### config.mk
export PLATFORM = ihp-sg13g2
export DESIGN_NAME = stack_engine
export DESIGN_NICKNAME = d
export VERILOG_FILES = /design/src/rtl/stack_pkg.sv /design/src/rtl/stack_engine.sv
export SDC_FILE = /design/constraint.sdc
export NUM_CORES = 1
export LEC_CHECK = 0
export ABC_AREA = 0
export CAP_MARGIN = 30
export CORE_ASPECT_RATIO = 0.75
export CORE_UTILIZATION = 57
export DETAILED_ROUTE_END_ITERATION = 10
export DONT_BUFFER_PORTS = 1
export GPL_TIMING_DRIVEN = 0
export HOLD_SLACK_MARGIN = 0.12
export PLACE_DENSITY = 0.78
export SYNTH_ARGS = -nofsm -noshare
export SYNTH_HDL_FRONTEND = slang
export SYNTH_SLANG_ARGS = --single-unit
### constraint.sdc
create_clock -name clk -period 1.2 [get_ports clk]
set_input_delay 0 -clock clk [delete_from_list [all_inputs] [get_ports clk]]
set_output_delay 0 -clock clk [all_outputs]
set_load 0.01 [all_outputs]
### src/rtl/stack_pkg.sv
// Shared types and default sizes for the stack engine.
// Latency: n/a (declarations only).
// Backpressure: n/a.
package stack_pkg;

  localparam int STK_DATA_W = 10;
  localparam int STK_ADDR_W = 8;
  localparam int STK_DEPTH  = 1 << STK_ADDR_W;

  typedef enum logic [1:0] {
    PUSH = 2'd0,
    POP  = 2'd1,
    PEEK = 2'd2,
    LOAD = 2'd3
  } op_t;

  typedef enum logic [1:0] {
    IDLE  = 2'd0,
    WRITE = 2'd1,
    READ  = 2'd2,
    RESP  = 2'd3
  } state_t;

endpackage

### src/rtl/stack_engine.sv
// Purpose: downward-growing stack sequencer in front of a 1-cycle sync-read scratch RAM.
// Latency: PUSH occupies 2 cycles; POP/PEEK raise rsp_valid 2 cycles after accept; LOAD is single-cycle.
// Backpressure: cmd_ready only in IDLE; a response holds in RESP until rsp_ready.
//
// Ports:
//   clk, rst_n                 clock, synchronous active-low reset
//   cmd_valid/cmd_ready        command handshake; cmd_op (op_t), cmd_data (push data / LOAD pointer)
//   rsp_valid/rsp_ready        popped/peeked word on rsp_data
//   mem_addr/mem_we/mem_wdata  registered RAM request; mem_rdata returns one cycle after mem_addr
//   sp, count, empty, full     pointer and occupancy status
//   err                        sticky misuse flag
// Build option: STACK_ERR_EN -- guards PUSH-when-full / POP-or-PEEK-when-empty and drives err.
//   Without it, overflowing pushes overwrite (count saturates) and empty pops read mem[sp].
module stack_engine
  import stack_pkg::*;
#(
  parameter int DATA_W = STK_DATA_W,
  parameter int ADDR_W = STK_ADDR_W
) (
  input  logic              clk,
  input  logic              rst_n,
  input  logic              cmd_valid,
  output logic              cmd_ready,
  input  logic [1:0]        cmd_op,
  input  logic [DATA_W-1:0] cmd_data,
  output logic              rsp_valid,
  input  logic              rsp_ready,
  output logic [DATA_W-1:0] rsp_data,
  output logic [ADDR_W-1:0] mem_addr,
  output logic              mem_we,
  output logic [DATA_W-1:0] mem_wdata,
  input  logic [DATA_W-1:0] mem_rdata,
  output logic [ADDR_W-1:0] sp,
  output logic [ADDR_W:0]   count,
  output logic              empty,
  output logic              full,
  output logic              err
);

  localparam logic [ADDR_W-1:0] ONE_A    = 1;
  localparam logic [ADDR_W:0]   ONE_C    = 1;
  localparam logic [ADDR_W:0]   FULL_CNT = {1'b1, {ADDR_W{1'b0}}};

  state_t              r_state;
  logic [ADDR_W-1:0]   r_sp;
  logic [ADDR_W:0]     r_count;
  logic [ADDR_W-1:0]   r_mem_addr;
  logic                r_mem_we;
  logic [DATA_W-1:0]   r_mem_wdata;
  logic                r_rsp_valid;
  logic [DATA_W-1:0]   r_rsp_data;

  op_t                 w_op;
  logic                w_empty;
  logic                w_full;
  logic [ADDR_W-1:0]   w_sp_dec;
  logic [ADDR_W-1:0]   w_sp_inc;
  logic [ADDR_W-1:0]   w_load_sp;
  logic [ADDR_W-1:0]   w_load_neg;

  assign w_op       = op_t'(cmd_op);
  assign w_empty    = (r_count == '0);
  assign w_full     = (r_count == FULL_CNT);
  assign w_sp_dec   = r_sp - ONE_A;
  assign w_sp_inc   = r_sp + ONE_A;
  assign w_load_sp  = cmd_data[ADDR_W-1:0];
  // (DEPTH - sp) mod DEPTH is just the two's complement of sp in ADDR_W bits,
  // so loading 0 yields an empty stack.
  assign w_load_neg = ~w_load_sp + ONE_A;

`ifdef STACK_ERR_EN
  logic r_err;
  // Set when a guarded POP/PEEK on empty must return zero instead of RAM data.
  logic r_rd_zero;
`endif

  always_ff @(posedge clk) begin
    if (!rst_n) begin
      r_state     <= IDLE;
      r_sp        <= '0;
      r_count     <= '0;
      r_mem_addr  <= '0;
      r_mem_we    <= 1'b0;
      r_mem_wdata <= '0;
      r_rsp_valid <= 1'b0;
      r_rsp_data  <= '0;
`ifdef STACK_ERR_EN
      r_err       <= 1'b0;
      r_rd_zero   <= 1'b0;
`endif
    end else begin
      // Write strobe lasts exactly the WRITE cycle.
      r_mem_we <= 1'b0;
      case (r_state)
        IDLE: begin
          if (cmd_valid) begin
            case (w_op)
              PUSH: begin
                r_state <= WRITE;
`ifdef STACK_ERR_EN
                if (w_full) begin
                  r_err <= 1'b1;
                end else begin
                  r_sp        <= w_sp_dec;
                  r_count     <= r_count + ONE_C;
                  r_mem_addr  <= w_sp_dec;
                  r_mem_wdata <= cmd_data;
                  r_mem_we    <= 1'b1;
                end
`else
                r_sp        <= w_sp_dec;
                r_mem_addr  <= w_sp_dec;
                r_mem_wdata <= cmd_data;
                r_mem_we    <= 1'b1;
                if (!w_full) r_count <= r_count + ONE_C;
`endif
              end
              POP, PEEK: begin
                r_state <= READ;
`ifdef STACK_ERR_EN
                if (w_empty) begin
                  r_err     <= 1'b1;
                  r_rd_zero <= 1'b1;
                end else begin
                  r_rd_zero  <= 1'b0;
                  r_mem_addr <= r_sp;
                  if (w_op == POP) begin
                    r_sp    <= w_sp_inc;
                    r_count <= r_count - ONE_C;
                  end
                end
`else
                r_mem_addr <= r_sp;
                if (w_op == POP) begin
                  r_sp <= w_sp_inc;
                  if (!w_empty) r_count <= r_count - ONE_C;
                end
`endif
              end
              LOAD: begin
                r_sp    <= w_load_sp;
                r_count <= {1'b0, w_load_neg};
              end
              default: r_state <= IDLE;
            endcase
          end
        end
        WRITE: r_state <= IDLE;
        READ: begin
          r_rsp_valid <= 1'b1;
`ifdef STACK_ERR_EN
          r_rsp_data  <= r_rd_zero ? '0 : mem_rdata;
`else
          r_rsp_data  <= mem_rdata;
`endif
          r_state     <= RESP;
        end
        RESP: begin
          if (rsp_ready) begin
            r_rsp_valid <= 1'b0;
            r_state     <= IDLE;
          end
        end
        default: r_state <= IDLE;
      endcase
    end
  end

  assign cmd_ready = (r_state == IDLE);
  assign rsp_valid = r_rsp_valid;
  assign rsp_data  = r_rsp_data;
  assign mem_addr  = r_mem_addr;
  assign mem_we    = r_mem_we;
  assign mem_wdata = r_mem_wdata;
  assign sp        = r_sp;
  assign count     = r_count;
  assign empty     = w_empty;
  assign full      = w_full;
`ifdef STACK_ERR_EN
  assign err       = r_err;
`else
  assign err       = 1'b0;
`endif

endmodule

==> impl_metrics.tcl, run 1 <==
set metrics [dict create \
    status "finished, violations left" \
    violations "setup timing" \
    rsz0062_at_grt "true" \
    wl_metal2_mm 7.828 \
    cpLargestDelayFamily "simple AND/OR/NAND/NOR gates" \
    r2r-end "count[6]" \
    grt_max_degree 9 \
    overflow 0 \
    post_drt_via_cell_ratio 6.555 \
    synth_compound_gate_area_share_pct 19.96 \
    io_pins 77 \
    p_leak_nw 208.6 \
    netlist.top_cell.by_area "dfrbpq_1" \
    die_y_um 123.8 \
    mostFrequentLayoutCells "buf_1, tiehi, o21ai_1, a21oi_1, dfrbpq_1" \
    taps 0 \
    start_util_pct 58.32 \
    slew_headroom_pct 85.73 \
    portBuffers 0 \
    drt_iter0_drc 436 \
    clock_path_buffers 2 \
    grt_pass1_wl_mm 24.93 \
    drt-total-wl_mm 16.77 \
    ir_worst_vdd_mv 8.486 \
    cts_sinks 49 \
    min-delay-start "cmd_data[0]" \
    tritoncts "done" \
    crit_path_end_kind "flop" \
    ys_types 36 \
    die_x_um 153.3 \
    synth.area.top_cells "dfrbpq_1, a21oi_1, o21ai_1, nand2_1, nor2_1" \
    placed_area_mm2 0.006590 \
    dp_hpwl_mm 11.48 \
    antenna_cells 0 \
    synth_comb_area_leader "simple AND/OR/NAND/NOR gates" \
    grt_use_total_pct 11.56 \
    core-area_mm2 0.01027 \
    crit_chain "buf_8 > buf_16 > or4_1 > buf_1 > nor2_2 > mux2_1 > a22oi_1 > a21o_1 > a21oi_1" \
    r2r_start "count[0]" \
    gp_congestion 0.5536 \
    r2r_slack_ps -150 \
    critical_path.startpoint "count[0]" \
    skew_ps 5.205 \
    insertion_delay_ps 240 \
    holdPathEnd "sp[0]" \
    drt-pass1-iter-count 5 \
    report.final.slew_viol_count 0 \
    syn_inst 414 \
    layout_commonest_cell "buf_1" \
    slowest_stage "or4_1" \
    drive_gt1_share_pct 16.08 \
    cts_root_buf "buf_4" \
    syn_area_mm2 0.005988 \
    power_density_mw_per_mm2 559.1 \
    crit_arrival_ps 1460 \
    total_power_mw 4.380 \
    route.detailed.drc 0 \
    rr_worst_depth 9 \
    required_ps 1310 \
    htreeDepth 3 \
    ys_seq_area_share_pct 40.09 \
    yosys_warnings 1 \
    path_clk_slew_ps 50 \
    fin_crit_ps 1352 \
    crit_path_start_kind "flop" \
    drv_fanout 0 \
    final.setup.worst_slack_ps -151.7 \
    fin_nets 587 \
    hold_depth 4 \
    grt_pass1_vias 3593 \
    fillers 445 \
    antenna_found_initial 0 \
    multi_input_area_mm2 0.003242 \
    ant_nets 0 \
    critical_path.max_stage_delay_ps 240 \
    yosys.area_share.simple_pct 26.15 \
    num_rows 23 \
    maxCapViolations 0 \
    wl_per_cell_um 29.63 \
    worst_pin_slew_ps 357.9 \
    setup_viol 13 \
    dr_wl_metal4_mm 1.608 \
    synth_top_area_share_pct 40.09 \
    cts_buffers 9 \
    max_freq_ghz 0.7398 \
    finalHoldViolations 0 \
    hold_class "in2reg" \
    synth_xor_area_share_pct 3.152 \
    areaGrowthSynthToFinish_pct 30.82 \
    period_share_pct 112.6 \
    synthMuxAreaShare_pct 3.364 \
    vias 3710 \
    fin_area_mm2 0.007833 \
    synth_ff_type "dfrbpq_1" \
    fp.dieArea_mm2 0.01898 \
    path_max_fanout 8 \
    metal3WireLength_mm 7.221 \
    syn_avg_cell_area_um2 14.46 \
    cp_num_buf_inv 3 \
    worst-setup-path-type "reg2reg" \
    regArea_mm2 0.002424 \
    synth_seq_cells 49 \
    whs_ps 162.1 \
]
-- cells by family (layout without fill, tap and decap cells) --
logic type,after synthesis,after routing
AOI/OAI and AO/OA,121,121
xor gates and xnor gates,13,13
buffers and inverters,48,152
DFF,49,49
muxes,10,10
other,2,50
and+or+nand+nor,171,171
-- cells in the mapped netlist, drive strengths merged, types with 5 or more instances --
master	number
buf	39
a221oi	8
and2	19
nor2	34
nor2b	7
nand2	35
nor3	18
xnor2	9
nor4	5
nand3	13
nand2b	19
mux2	9
a21o	6
inv	9
dfrbpq	49
a21oi	49
o21ai	46
nand4	6
a22oi	12
-- per-stage QoR --
stage / utilization [%] / worst slack, ps / std cells / TNS [ps]
floorplan: - / 37.57 / 462 / 0
global placement: 61.72 / -98.12 / 462 / -799.1
detailed placement: 64.19 / -370.2 / 497 / -6374
CTS: 73.26 / -99.53 / 552 / -681.9
global route: 76.30 / -218.7 / 566 / -2172
finish: 76.30 / -151.7 / 566 / -1060
-- what timing repair did --
action	4_1_cts	5_1_grt
resized for setup	52	35
pin swaps	19	29
hold endpoints to repair	41	1
setup endpoints to repair	34	33
hold buffers	24	1
setup buffers	18	15
-- final cells by class --
| type | instances | share of cell area [%] |
|---|---|---|
| multi-input combinational | 315 | 41.39 |
| sequential | 49 | 30.95 |
| tie | 50 | 4.633 |
| timing repair buffer | 91 | 14.66 |
| clock buffer | 9 | 1.668 |
| buffer | 36 | 5.583 |
| clock inverter | 7 | 0.4864 |
| inverter | 9 | 0.6254 |
-- per-layer routing --
metal / vias up / track usage, % / part of all wire [%]
Metal5: - / 0 / 0.66
Metal4: 16 / 0.6978 / 9.6
Metal3: 277 / 18.56 / 43
Metal2: 1685 / 28.20 / 47
Metal1: 1732 / - / -
-- worst max-delay path by stage --
| stage | endpoint | slack, ps | depth (start not counted) |
|---|---|---|---|
| floorplan | count[7] | 40 | 7 |
| global placement | count[0] | -100 | 6 |
| detailed placement | count[4] | -370 | 12 |
| CTS | count[8] | -100 | 9 |
| global route | count[8] | -220 | 9 |
| finish | count[6] | -150 | 9 |
-- sequential cells by signal (all words and copies together) (netlist names) --
name	cells
r_state	2
mem_wdata	10
count	9
rsp_data	10
rsp_valid	1
sp	8
mem_addr	8
mem_we	1
-- power breakdown --
| group | switching [mW] | internal (mW) |
|---|---|---|
| Sequential | 0.113 | 2.39 |
| Combinational | 0.629 | 0.582 |
| Clock | 0.376 | 0.294 |
-- tightest hold or removal path, stage by stage --
cell and delay (ps):
buf_4 60, buf_1 140, a21oi_1 100, a221oi_1 60
Power figures use the tool's default switching activity.
==> run 2: changes to the inputs <==
--- a/config.mk
+++ b/config.mk
@@ -14,6 +14,7 @@
 export GPL_TIMING_DRIVEN = 0
 export HOLD_SLACK_MARGIN = 0.12
 export PLACE_DENSITY = 0.78
+export SKIP_LAST_GASP = 1
 export SYNTH_ARGS = -nofsm -noshare
 export SYNTH_HDL_FRONTEND = slang
 export SYNTH_SLANG_ARGS = --single-unit
==> run 2 against run 1 <==
Compared with the run above:
- the flow still finishes with violations (setup timing)
- final cell count did not move
- sequential cell count unchanged
- global-route usage unchanged
- fmax is 0.16% lower
- clock-buffer cell count unchanged
- largest cell class unchanged
- highest routed layer unchanged
==> impl_metrics.tcl, run 2 (synthesized netlist as in run 1, its figures left out) <==
set metrics [dict create \
    required_ps 1310 \
    power_density_mw_per_mm2 558.4 \
    layout_commonest_cell "buf_1" \
    p_sw_share_pct 25.46 \
    cts_root_buf "buf_4" \
    slew_headroom_pct 87.14 \
    skew_ps 5.667 \
    grt_use_total_pct 11.56 \
    route.detailed.drc 0 \
    worst_pin_slew_ps 322.4 \
    portBuffers 0 \
    finalHoldViolations 0 \
    p_leak_nw 209.9 \
    clkPwrFrac_pct 15.3 \
    min-delay-start "cmd_data[0]" \
    crit_arrival_ps 1460 \
    path_max_fanout 8 \
    antenna_found_initial 0 \
    pwr-share-seq_pct 57.1 \
    start_util_pct 58.32 \
    combPwrFrac_pct 27.6 \
    p_int_mw 3.261 \
    clock_path_buffers 2 \
    cpLargestDelayFamily "simple AND/OR/NAND/NOR gates" \
    critical_path.max_stage_delay_ps 320 \
    rsz0062_at_grt "true" \
    period_share_pct 112.8 \
    final.setup.worst_slack_ps -153.9 \
    dp_hpwl_mm 11.48 \
    fp.dieArea_mm2 0.01898 \
    slowest_stage "dfrbpq_1" \
    wl_metal2_mm 7.646 \
    violations "setup timing" \
    gp_congestion 0.5536 \
    total_power_mw 4.376 \
    crit_path_end_kind "flop" \
    drt_iter0_drc 455 \
    insertion_delay_ps 240 \
    io_pins 77 \
    r2r_start "count[3]" \
    critical_path.startpoint "count[3]" \
    fillers 442 \
    die_x_um 153.3 \
    status "finished, violations left" \
    drive_gt1_share_pct 16.08 \
    grt_max_degree 9 \
    htreeDepth 3 \
    ant_nets 0 \
    cp_num_buf_inv 0 \
    drt-total-wl_mm 16.71 \
    report.final.slew_viol_count 0 \
    placedCellCount 497 \
    grt_pass1_vias 3593 \
    vias 3735 \
    taps 0 \
    ir_worst_vdd_mv 6.348 \
    fin_crit_ps 1354 \
    worst-setup-path-type "reg2reg" \
    post_drt_via_cell_ratio 6.599 \
    die_y_um 123.8 \
    wl_per_cell_um 29.53 \
    metal3WireLength_mm 7.218 \
    hold_class "in2reg" \
    max_freq_ghz 0.7386 \
    overflow 0 \
    maxCapViolations 0 \
    fin_cells 566 \
    path_clk_slew_ps 50 \
    cts_buffers 9 \
    cts_sinks 49 \
    num_rows 23 \
    mostFrequentLayoutCells "buf_1, tiehi, o21ai_1, a21oi_1, dfrbpq_1" \
    pre_cts_ws_ps -370.2 \
    switchingPower_mw 1.114 \
    core-area_mm2 0.01027 \
    areaGrowthSynthToFinish_pct 30.88 \
    r2r_slack_ps -150 \
    tritoncts "done" \
    dr_wl_metal4_mm 1.745 \
    drt-pass1-iter-count 5 \
    crit_path_start_kind "flop" \
    crit_chain "nand4_1 > nor2_1 > mux2_1 > a22oi_1 > a21o_1 > a21oi_1" \
    antenna_cells 0 \
    drv_fanout 0 \
    setup_viol 13 \
    fin_nets 587 \
    grt_pass1_wl_mm 24.93 \
]
run 2: changes by cell type in the layout (fill, tap and decap cells not counted):
cell	previous run	this run
a21oi_1	45	44
dfrbpq_1	36	37
a21oi_2	4	5
dfrbpq_2	13	12
run 2: worst paths after layout:
| check | endpoint | cells after the start |
|---|---|---|
| max | count[6] | 6 |
| min | sp[0] | 4 |
| max reg2reg | count[6] | 6 |
| min reg2reg | rsp_data[4] | 2 |
run 2: cell type report:
class	instances	area, um^2	share of cell area [%]
clock inverters	7	38.10	0.4862
flip-flops and latches	49	2422	30.91
plain buffers	36	437.3	5.580
multi-input cells	315	3248	41.44
inverters	9	48.99	0.6251
tie cells	50	362.9	4.631
clock buffers	9	130.6	1.667
repair buffers	91	1149	14.66
run 2: per-layer routing:
metal / GRT usage, % / vias up / part of all wire, %
Metal2: 28.20 / 1689 / 46
Metal1: - / 1735 / -
Metal3: 18.56 / 297 / 43
Metal4: 0.6978 / 14 / 10
Metal5: 0 / - / 0.60
run 2: worst reg2reg max path, stage by stage (launching register included):
cell and delay, ps:
dfrbpq_1 320, nand4_1 310, nor2_1 160, mux2_1 160, a22oi_1 90, a21o_1 130
a21oi_1 70
run 2: power by group through the flow:
stage,clock network (mW),logic (mW),registers (mW)
global route,0.756,1.30,2.51
finish,0.668,1.21,2.50
detailed placement,0,0.847,2.52
floorplan,0,0.645,2.48
CTS,0.686,1.06,2.50
global placement,0,0.776,2.52
run 2: per-stage QoR:
step	utilization (%)	area [um^2]	setup TNS [ps]	hold WS [ps]
global placement	61.72	6336	-799.1	108.2
detailed placement	64.19	6590	-6374	111.4
finish	76.33	7836	-1014	159.3
CTS	73.19	7513	-716.7	127.6
floorplan	-	6336	0	105.8
global route	76.33	7836	-2222	162.5
run 2: repair_timing:
action                                  in CTS  in global routing
endpoints found under the hold margin       41                  1
resized for setup                           51                 36
endpoints found under the setup margin      34                 33
hold buffers                                24                  1
setup buffers                               18                 15
pin swaps                                   18                 31
